[config.mk]
export PLATFORM = asap7
export DESIGN_NAME = mean_square
export DESIGN_NICKNAME = d
export VERILOG_FILES = /design/src/rtl/rms_pkg.sv /design/src/rtl/serial_square.sv /design/src/rtl/mean_square.sv
export SDC_FILE = /design/constraint.sdc
export NUM_CORES = 1
export LEC_CHECK = 0
export BUFFER_PORTS_ARGS = -buffer_cell BUFx2_ASAP7_75t_R
export CAP_MARGIN = 25
export CORE_MARGIN = 2
export CORE_UTILIZATION = 44
export CORNER = BC
export CTS_CLUSTER_SIZE = 14
export DETAILED_ROUTE_END_ITERATION = 8
export PLACE_DENSITY = 0.73
export SYNTH_ARGS = -nofsm -noshare
export SYNTH_HDL_FRONTEND = slang
export SYNTH_HIERARCHICAL = 1
export SYNTH_MINIMUM_KEEP_SIZE = 0
export SYNTH_SLANG_ARGS = --single-unit
[constraint.sdc]
# times in ps, capacitances in fF
create_clock -name clock -period 245 [get_ports clock]
set_input_delay 36.75 -clock clock [delete_from_list [all_inputs] [get_ports clock]]
set_output_delay 36.75 -clock clock [all_outputs]
set_load 0.5 [all_outputs]
[src/rtl/rms_pkg.sv]
// Shared types and helpers for the mean-square / RMS datapath.
package rms_pkg;

  typedef enum logic [1:0] {
    S_IDLE = 2'd0,
    S_MUL  = 2'd1,
    S_ACC  = 2'd2,
    S_OUT  = 2'd3
  } state_t;

  // Width of a sum of 2^log_n squares of sbits-wide values; never overflows.
  function automatic int unsigned acc_width(input int unsigned sbits,
                                            input int unsigned log_n);
    return 2 * sbits + log_n;
  endfunction

  // Clamp value to the largest unsigned number representable in nbits (nbits < 64).
  function automatic logic [63:0] saturate(input logic [63:0]  value,
                                           input int unsigned nbits);
    logic [63:0] limit;
    limit = (64'd1 << nbits) - 64'd1;
    return (value > limit) ? limit : value;
  endfunction

endpackage

[src/rtl/serial_square.sv]
// Serial shift-add squarer: one multiplier bit per cycle, SBITS cycles per operand.
module serial_square
  import rms_pkg::*;
#(
  parameter int unsigned SBITS = 4
) (
  input  logic                 clock,
  input  logic                 reset,
  input  logic                 start,
  input  logic [SBITS-1:0]     operand,
  output logic                 done,
  output logic [2*SBITS-1:0]   product
);

  localparam int unsigned CW = $clog2(SBITS + 1);

  logic [2*SBITS-1:0] mcand;
  logic [SBITS-1:0]   mplier;
  logic [CW-1:0]      bit_cnt;
  logic               busy;

  // done marks the cycle whose edge performs the final add; product is final afterwards
  assign done = busy && (bit_cnt == CW'(SBITS - 1));

  // Load operand on start, then add-and-shift once per cycle until all bits are consumed
  always_ff @(posedge clock or negedge reset) begin
    if (!reset) begin
      mcand   <= '0;
      mplier  <= '0;
      product <= '0;
      bit_cnt <= '0;
      busy    <= 1'b0;
    end else if (start) begin
      mcand   <= (2*SBITS)'(operand);
      mplier  <= operand;
      product <= '0;
      bit_cnt <= '0;
      busy    <= 1'b1;
    end else if (busy) begin
      if (mplier[0]) begin
        product <= product + mcand;
      end
      mcand   <= mcand << 1;
      mplier  <= mplier >> 1;
      bit_cnt <= bit_cnt + 1'b1;
      if (done) begin
        busy <= 1'b0;
      end
    end
  end

endmodule

[src/rtl/mean_square.sv]
// Streaming mean-square stage: squares 2^LOG_N samples, outputs floor(sum / 2^LOG_N), saturated.
module mean_square
  import rms_pkg::*;
#(
  parameter int unsigned SBITS = 4,
  parameter int unsigned NBITS = 8,
  parameter int unsigned LOG_N = 2
) (
  input  logic              clock,
  input  logic              reset,
  input  logic [SBITS-1:0]  sample,
  input  logic              iValid,
  output logic              iReady,
  output logic [NBITS-1:0]  result,
  output logic              oValid,
  input  logic              oReady
);

  localparam int unsigned ACC_W = acc_width(SBITS, LOG_N);

  state_t              state;
  logic [ACC_W-1:0]    acc;
  logic [ACC_W-1:0]    next_acc;
  logic [ACC_W-1:0]    mean;
  logic [LOG_N-1:0]    cnt;
  logic                mul_start;
  logic                mul_done;
  logic [2*SBITS-1:0]  product;

  assign mul_start = (state == S_IDLE) && iValid && iReady;

  serial_square #(
    .SBITS (SBITS)
  ) u_square (
    .clock   (clock),
    .reset   (reset),
    .start   (mul_start),
    .operand (sample),
    .done    (mul_done),
    .product (product)
  );

  // Running sum including the square finishing this cycle, and its truncated mean
  always_comb begin
    next_acc = acc + ACC_W'(product);
    mean     = next_acc >> LOG_N;
  end

  // Window sequencer; iReady and oValid are registered alongside the state they belong to
  always_ff @(posedge clock or negedge reset) begin
    if (!reset) begin
      state  <= S_IDLE;
      acc    <= '0;
      cnt    <= '0;
      result <= '0;
      oValid <= 1'b0;
      iReady <= 1'b0;
    end else begin
      case (state)
        S_IDLE: begin
          if (iValid && iReady) begin
            state  <= S_MUL;
            iReady <= 1'b0;
          end else begin
            iReady <= 1'b1;
          end
        end
        S_MUL: begin
          if (mul_done) begin
            state <= S_ACC;
          end
        end
        S_ACC: begin
          acc <= next_acc;
          cnt <= cnt + 1'b1;
          if (cnt == '1) begin
            state  <= S_OUT;
            result <= NBITS'(saturate(64'(mean), NBITS));
            oValid <= 1'b1;
          end else begin
            state  <= S_IDLE;
            iReady <= 1'b1;
          end
        end
        S_OUT: begin
          if (oReady) begin
            acc    <= '0;
            cnt    <= '0;
            oValid <= 1'b0;
            state  <= S_IDLE;
            iReady <= 1'b1;
          end
        end
        default: begin
          state <= S_IDLE;
        end
      endcase
    end
  end

endmodule

==> metrics.md, run 1 <==
| Metric | Value |
|---|---|
| Fin nets | `395` |
| Mapped cell area | `44.6 um2` |
| Row Count | `36` |
| CP arrival | `273 ps` |
| Clk buf depth | `2` |
| Worst-Margin Slew | `171 ps` |
| Final worst path period need | `231 ps` |
| DR pass1 iterations | `3` |
| Ranking of synthesized cells by area | `DFFASRHQNx1 (41%), OA211x2 (5.5%), NAND2x1 (4.5%), INVx1 (4.1%), AND3x1 (3.7%)` |
| Root buffer cell | `BUFx2` |
| Crit. End Element | `register` |
| Wire per inst | `1.70 um` |
| Initial Utilization | `45.9%` |
| Crit share post-route | `94.2%` |
| Yosys warns | `33` |
| Fmax | `4330 MHz` |
| Antenna diodes | `0` |
| Compound-gate portion of the synthesized area | `22.0%` |
| Clk_skew | `5.18 ps` |
| Cells after Synth | `315` |
| M2 WL | `287 um` |
| Layout cell share with drive strength beyond 1 | `32.6%` |
| CTS tree | `done` |
| RSZ-0062 raised after global routing | `false` |
| Worst hold path type | `in -> reg` |
| Die area | `198 um2` |
| FF+latch count, synth | `48` |
| Static leakage | `26.0 nW` |
| Die height | `14.1 um` |
| IO Count | `18` |
| Worst-Skew Late Latency | `43 ps` |
| Post-DP HPWL | `590 um` |
| Port bufs | `17` |
| P&R area growth vs syn | `14.5%` |
| Global-route wire length before repair | `1.34 mm` |
| Adder-cell share of the synthesized area | `3.27%` |
| CP Data Required Time | `287 ps` |
| Max H-tree Level | `2` |
| Total GRT Usage | `5.00%` |
| Largest family of logic cells by synthesized area | `compound AO/OA/AOI/OAI gates` |
| Setup crit start kind | `register` |
| Postcts setup bufs | `0` |
| Clock sinks | `48` |
| M4 wire len | `59 um` |
| Relative slew slack | `46.6%` |
| Critical path class | `reg -> reg` |
| FFs w/ async S/R, synth | `100%` |
| Largest fanout on the critical path | `21` |
| Util after Layout | `52.6%` |
| XOR/XNOR Fraction of Synth Area | `6.99%` |
| DR vias/cell | `6.67` |
| Pin count of the biggest net entering global routing | `49` |
| Count leader, synth | `DFFASRHQNx1` |
| Final Hold Viols | `0` |
| Final TNS setup | `0 ps` |
| Routability cong. | `0.570` |
| Worst VDD drop | `9.70 mV` |
| Yosys top cell by area | `DFFASRHQNx1` |
| Die W | `14.1 um` |
| Via count | `3,054` |
| Sequential share of the synthesized area | `40.8%` |
| Clk pin slew, worst setup/hold paths | `36 ps` |
| M3 WL | `416 um` |
| Post-synth top flop | `DFFASRHQNx1` |
| Resize count post-CTS | `0` |
| Maximum Capacitance Violations | `0` |
| Top cell type's share of synthesized area | `40.8%` |
| Grt total ovfl | `0` |
| Simple-gate share of the synthesized area | `20.1%` |
| Setup Viol. Count Final | `0` |
| Netlist cell types | `42` |
| Hold Buf Count CTS | `0` |
| Initial drt markers | `105` |
| Most frequent cells after synthesis | `DFFASRHQNx1 (48), INVx1 (42), NAND2x1 (23)` |
| Power per cell area | `41,100 mW/mm2` |
| Max Slew Vio Count | `0` |
| Placed insts | `450` |
| Core area | `97.1 um2` |
| Vias in the first global route | `2,864` |
| Mean post-synth cell area | `0.142 um2` |
| Fin cells | `458` |
| Routed WL | `777 um` |
| Final ANT Viol Nets | `0` |
| DRC viols | `0` |
| Outcome | `finished, final reports clean` |
| TritonCTS buffer count | `5` |
-- placed cells by master, fill, tap and decap left out, types with 8 or more instances in the layout --
master | synthesis | routed
NOR2x1 | 10 | 10
TIEHIx1 | 2 | 48
BUFx3 | 3 | 11
OAI21x1 | 13 | 13
OR3x1 | 11 | 11
DFFASRHQNx1 | 48 | 48
AND2x2 | 16 | 16
AND3x1 | 19 | 19
BUFx2 | 8 | 22
OA21x2 | 12 | 12
MAJx2 | 8 | 8
XNOR2x2 | 10 | 10
AO21x1 | 15 | 15
NAND2x1 | 23 | 23
INVx1 | 42 | 42
OA211x2 | 21 | 21
-- layout make-up --
type / count / area [um2]
inverter: 46 / 2.11
timing repair buffer: 28 / 2.20
tie: 48 / 2.10
sequential: 48 / 18.2
tap: 72 / 2.10
multi-input combinational: 208 / 23.4
fill: 517 / 46.0
clock buffer: 8 / 1.01
-- per-layer routing --
layer	share of wire (%)	vias up	track usage, %
M5	1.8	0	1.15
M6	0	0	0
M2	37	1749	11.3
M3	54	135	10.6
M4	7.6	18	1.18
M1	-	1152	-
M7	0	-	0
-- critical path, cell delays in order, from the launching register on --
cell         delay, ps
DFFASRHQNx1         52
INVx1               13
AND3x1              25
AND2x2              29
INVx1               45
OA211x2             47
AO21x1              16
-- cells by family (layout without fill, tap and decap cells) --
group,after synthesis,in the layout
flops,48,48
simple gates,97,97
compound gates,82,82
other cells,2,48
xor+xnor,19,19
fa+ha+maj,10,10
buf+inv,57,82
-- sequential cells by signal, summed over array words and instances (netlist names) --
| signal | flops |
|---|---|
| acc | 10 |
| u_square/bit_cnt | 3 |
| oValid | 1 |
| state | 2 |
| result | 8 |
| u_square/mplier | 4 |
| cnt | 2 |
| u_square/mcand | 8 |
| u_square/busy | 1 |
| iReady | 1 |
| u_square/product | 8 |
-- path summary, 6_finish.rpt --
path                           start            endpoint  slack, ps  depth (start not counted)
min reg2reg                   oValid              oValid         38                          1
max reg2reg                   iReady   u_square/mcand[3]         14                          6
min in group asynchronous      reset            state[0]         17                          1
max in group asynchronous      reset   u_square/mcand[6]        187                          1
max                           iReady   u_square/mcand[3]         14                          6
min                        sample[1]  u_square/mplier[1]          3                          2
-- metrics by stage --
stage	hold WS [ps]	power [W]	setup slack (ps)	area [um2]
after floorplan	19.8	0.00175	20.1	46.6
after global placement	38.1	0.00189	24.2	50.1
after detailed placement	38.3	0.00191	16.7	50.1
after CTS	2.73	0.00211	14.8	51.1
after global routing	0.331	0.00218	3.51	51.1
final	2.67	0.00210	14.1	51.1
-- where the power goes --
group | internal, W | leakage (nW) | total [W] | switching [W]
Sequential | 0.000487 | 5.43 | 0.000645 | 0.000158
Clock | 0.000102 | 0.826 | 0.000199 | 0.0000974
Combinational | 0.000667 | 19.7 | 0.00126 | 0.000591
Total | 0.00126 | 26.0 | 0.00210 | 0.000847
No activity file was read; power rests on OpenSTA's default activity.
==> run 2: changes to the inputs <==
==> constraint.sdc (replaced) <==
# times in ps, capacitances in fF
create_clock -name clock -period 245 [get_ports clock]
set_input_delay 24.5 -clock clock [delete_from_list [all_inputs] [get_ports clock]]
set_output_delay 24.5 -clock clock [all_outputs]
set_load 0.5 [all_outputs]
==> metrics.md, run 2 (same netlist as run 1, synthesis figures left out) <==
| Metric | Value |
|---|---|
| Outcome | `finished, final reports clean` |
| Fin nets | `399` |
| Row Count | `36` |
| Postcts setup bufs | `0` |
| TritonCTS buffer count | `5` |
| Root buffer cell | `BUFx2` |
| Largest register FFs | `10` |
| DR pass1 iterations | `2` |
| Layout cell share with drive strength beyond 1 | `33.3%` |
| Clk buf depth | `2` |
| Final Cell Area | `51.4 um2` |
| Biggest register | `acc` |
| Clk_skew | `5.34 ps` |
| Setup Viol. Count Final | `0` |
| Final TNS setup | `0 ps` |
| Setup crit start kind | `register` |
| IO Count | `18` |
| Wire per inst | `1.70 um` |
| Maximum Capacitance Violations | `0` |
| Crit share post-route | `94.1%` |
| Die W | `14.1 um` |
| Antenna diodes | `0` |
| CP Data Required Time | `288 ps` |
| Routability cong. | `0.570` |
| CTS tree | `done` |
| Family with the most delay on the worst path | `compound AO/OA/AOI/OAI gates` |
| CP Depth | `6` |
| Fmax | `4340 MHz` |
| DR vias/cell | `6.69` |
| Pin count of the biggest net entering global routing | `49` |
| Die height | `14.1 um` |
| Vias in the first global route | `2,913` |
| Global-route wire length before repair | `1.35 mm` |
| Initial Utilization | `45.9%` |
| Reg2reg path depth | `6` |
| Static leakage | `26.2 nW` |
| Placed Instance Area | `50.1 um2` |
| Critical path class | `reg -> reg` |
| P&R area growth vs syn | `15.2%` |
| Worst-Margin Slew | `164 ps` |
| Final worst path period need | `231 ps` |
| CP most frequent cell | `INVx1` |
| Clk pin slew, worst setup/hold paths | `36 ps` |
| Worst-Skew Late Latency | `43 ps` |
| Crit-path cells | `INVx1, AND3x1, AND2x2, INVx1, OA211x2, AO21x1` |
| DRC viols | `0` |
| Buf/Inv on CP | `2` |
| Power per cell area | `41,000 mW/mm2` |
| Hold Path Depth | `3` |
| Die area | `198 um2` |
| RSZ-0062 raised after global routing | `false` |
| Grt total ovfl | `0` |
| Largest fanout on the critical path | `21` |
| Most frequent cells in the layout | `DFFASRHQNx1 (48), TIEHIx1 (48), INVx1 (42)` |
| Max H-tree Level | `2` |
| Worst VDD drop | `9.72 mV` |
| Clock sinks | `48` |
| Initial drt markers | `130` |
| Final ANT Viol Nets | `0` |
| Worst hold path type | `in -> reg` |
| Total GRT Usage | `5.01%` |
| Max Slew Vio Count | `0` |
| Port bufs | `17` |
| Routed WL | `786 um` |
| Core area | `97.1 um2` |
| Crit. End Element | `register` |
| Crit path largest cell delay | `52 ps` |
| Relative slew slack | `48.8%` |
| CP arrival | `273 ps` |
| Crit path max-delay cell type | `DFFASRHQNx1` |
| Post-DP HPWL | `590 um` |
| Final Hold Viols | `0` |
| Via count | `3,092` |
## run 2: cell types whose count changed in the layout (fill, tap and decap cells not counted), sizes merged
cell,previous run,this run
BUF,36,40
## run 2: worst reg2reg max path: cells and delay by family (launching register included)
kind,cells,stage delay [ps]
AOI/OAI and AO/OA,2,65
DFF,1,52
and+or+nand+nor,2,55
buffers and inverters,2,60
## run 2: layout make-up
cell class | count | area, um2
flip-flops and latches | 48 | 18.2
clock buffers | 8 | 1.01
fillers | 517 | 45.7
tie cells | 48 | 2.10
inverters | 46 | 2.11
repair buffers | 32 | 2.49
well taps | 72 | 2.10
multi-input cells | 208 | 23.4
## run 2: final timing paths
| kind | startpoint | end | slack (ps) |
|---|---|---|---|
| max | iReady | u_square/mplier[0] | 14 |
| min | sample[1] | u_square/mplier[1] | 2 |
| max reg2reg | iReady | u_square/mplier[0] | 14 |
| min reg2reg | oValid | oValid | 38 |
| max in group asynchronous | reset | acc[8] | 200 |
| min in group asynchronous | reset | state[0] | 9 |
## run 2: per-stage QoR
stage | hold WS, ps | worst slack (ps) | util [%] | std cells | power (W)
after global routing | 0.459 | 3.51 | 52.9 | 462 | 0.00218
final | 2.28 | 14.4 | 52.9 | 462 | 0.00210
after CTS | 2.50 | 14.8 | 52.9 | 462 | 0.00211
after floorplan | 7.60 | 20.1 | - | 361 | 0.00175
after detailed placement | 38.3 | 16.7 | 51.6 | 450 | 0.00191
after global placement | 38.1 | 24.2 | 51.6 | 450 | 0.00189
## run 2: metal layers
metal / wire (um) / vias up / track usage (%)
M3: 421 / 120 / 10.8
M5: 13 / 0 / 1.11
M7: 0 / - / 0
M2: 301 / 1794 / 11.2
M1: - / 1160 / -
M6: 0 / 0 / 0
M4: 50 / 18 / 1.14
## run 2: what timing repair did
action                    CTS  global route
hold endpoints to repair    8             0
hold buffers                4             0
gates resized for setup     0             0
## run 2: power by group
part           total, W  switching (W)  internal [W]  leakage, nW
registers      0.000645       0.000158      0.000487         5.43
logic           0.00126       0.000592      0.000668         19.9
clock network  0.000200      0.0000984      0.000102        0.826
==> run 3: changes to the inputs <==
Settings changed: CORE_MARGIN 2 to 2.5, PLACE_DENSITY 0.73 to 0.75, SETUP_SLACK_MARGIN set to 15.0.
Clock period 245 ps to 200 ps, I/O delays scaled along.
==> metrics.md, run 3 (same netlist as run 1, synthesis figures left out) <==
| Metric | Value |
|---|---|
| Setup Viol. Count Final | `15` |
| Biggest register | `acc` |
| IO Count | `18` |
| RSZ-0062 raised after global routing | `true` |
| Clk_skew | `3.62 ps` |
| Post-DP HPWL | `628 um` |
| Die area | `227 um2` |
| Grt total ovfl | `0` |
| Routability cong. | `0.555` |
| Final ANT Viol Nets | `0` |
| Global-route wire length before repair | `1.36 mm` |
| Initial Utilization | `45.9%` |
| Die height | `15.1 um` |
| Pin count of the biggest net entering global routing | `49` |
| Largest register FFs | `10` |
| Crit. End Element | `register` |
| Most frequent cells in the layout | `BUFx3 (53), DFFASRHQNx1 (48), TIEHIx1 (48)` |
| Total GRT Usage | `4.39%` |
| Fin worst setup slack | `-8.57 ps` |
| P&R area growth vs syn | `25.4%` |
| GR Util M2 | `9.31%` |
| Fmax | `4790 MHz` |
| Setup crit start kind | `register` |
| DR vias/cell | `6.44` |
| Worst VDD drop | `11.7 mV` |
| Fill count | `540` |
| Global routing usage on M3 | `9.33%` |
| Static leakage | `30.4 nW` |
| Port bufs | `17` |
| Worst hold path type | `in -> async` |
| Root buffer cell | `BUFx2` |
| Power per cell area | `50,100 mW/mm2` |
| Core area | `97.1 um2` |
| Layout cell share with drive strength beyond 1 | `43.0%` |
| Final Hold Viols | `0` |
| Outcome | `finished with violations` |
| Util after Layout | `57.6%` |
| Max Slew Vio Count | `0` |
| Reg2reg path depth | `8` |
| CP Data Required Time | `239 ps` |
| Failing checks | `negative setup slack` |
| Vias in the first global route | `3,053` |
| Maximum Capacitance Violations | `0` |
| Busiest grt layer | `M3` |
| Final worst path period need | `209 ps` |
| Fin nets | `451` |
| Critical path class | `reg -> reg` |
| Die W | `15.1 um` |
| Via count | `3,309` |
| Routed WL | `830 um` |
| DRC viols | `0` |
| DR pass1 iterations | `4` |
| Relative slew slack | `48.5%` |
| CP arrival | `248 ps` |
| Clock sinks | `48` |
| Clk buf depth | `2` |
| Largest fanout on the critical path | `5` |
| Clk pin slew, worst setup/hold paths | `31 ps` |
| Wire per inst | `1.61 um` |
| Antenna diodes | `0` |
| Max H-tree Level | `2` |
| TritonCTS buffer count | `5` |
| CTS tree | `done` |
| Initial drt markers | `109` |
| Crit share post-route | `104%` |
| Row Count | `36` |
| Design Power | `0.00280 W` |
| Worst-Skew Late Latency | `41 ps` |
| Commonest non-fill, non-tap cell in the layout | `BUFx3` |
| Worst-Margin Slew | `165 ps` |
| M4 GRT Util | `1.05%` |
==> run 3: cell types whose count changed in the layout (fill, tap and decap cells not counted), moves of 2 or more <==
cell,previous run,this run
BUFx3,11,53
INVx1,42,36
INVx2,1,7
AND3x1,19,17
BUFx2,26,35
BUFx12,2,0
BUFx6f,0,2
==> run 3: path summary, 6_finish.rpt <==
path	start	to	slack [ps]
hold / removal	reset	u_square/mcand[6]	6
max in group asynchronous	reset	cnt[0]	161
setup reg to reg	acc[0]	acc[8]	-9
setup / recovery	acc[0]	acc[8]	-9
min in group clock	sample[1]	u_square/mcand[1]	12
hold reg to reg	oValid	oValid	39
==> run 3: worst max-delay path, stage by stage, from the launching register on <==
cell and delay, ps:
DFFASRHQNx1 50, INVx2 10, AND2x4 15, FAx1 17, MAJx2 24, MAJx2 20
OA21x2 24, OA211x2 25, AO221x1 22
==> run 3: power by group <==
part           total (W)  internal, W  leakage [nW]  switching, W
clock           0.000182    0.0000692         0.457      0.000113
combinational    0.00186      0.00104          24.5      0.000818
sequential      0.000763     0.000596          5.43      0.000167
==> run 3: layer usage <==
metal / vias up / part of all wire, % / routed length, um
M1: 1265 / - / -
M2: 1889 / 37 / 307
M3: 136 / 53 / 440
M4: 19 / 6.9 / 57
M5: 0 / 2.9 / 24
M6: 0 / 0 / 0
M7: - / 0 / 0
==> run 3: timing repair <==
action,CTS,global route
resized for setup,1,2
pin swaps,25,13
hold buffers,7,4
cloned,0,0
endpoints found under the setup margin,23,25
setup buffers,8,6
hold endpoints to repair,8,5
==> run 3: layout make-up <==
| cell class | instances | area (um2) | share of cell area [%] |
|---|---|---|---|
| sequential | 48 | 18.2 | 32.5 |
| tap | 72 | 2.10 | 3.75 |
| multi-input combinational | 208 | 23.6 | 42.1 |
| tie | 48 | 2.10 | 3.75 |
| inverter | 46 | 2.20 | 3.94 |
| timing repair buffer | 84 | 7.09 | 12.7 |
| clock buffer | 8 | 0.685 | 1.23 |
==> run 3: metrics by stage <==
| stage | area, um2 | std cells | setup TNS [ps] | hold WS (ps) | worst slack [ps] |
|---|---|---|---|---|---|
| floorplan | 46.9 | 361 | -73.2 | 3.10 | -14.7 |
| global placement | 53.2 | 481 | -34.0 | 35.2 | -5.18 |
| detailed placement | 53.2 | 481 | -54.6 | 35.2 | -8.20 |
| CTS | 55.1 | 504 | -74.5 | 0.204 | -10.4 |
| global route | 55.9 | 514 | -156 | 8.73 | -13.8 |
| finish | 55.9 | 514 | -69.2 | 5.93 | -8.57 |
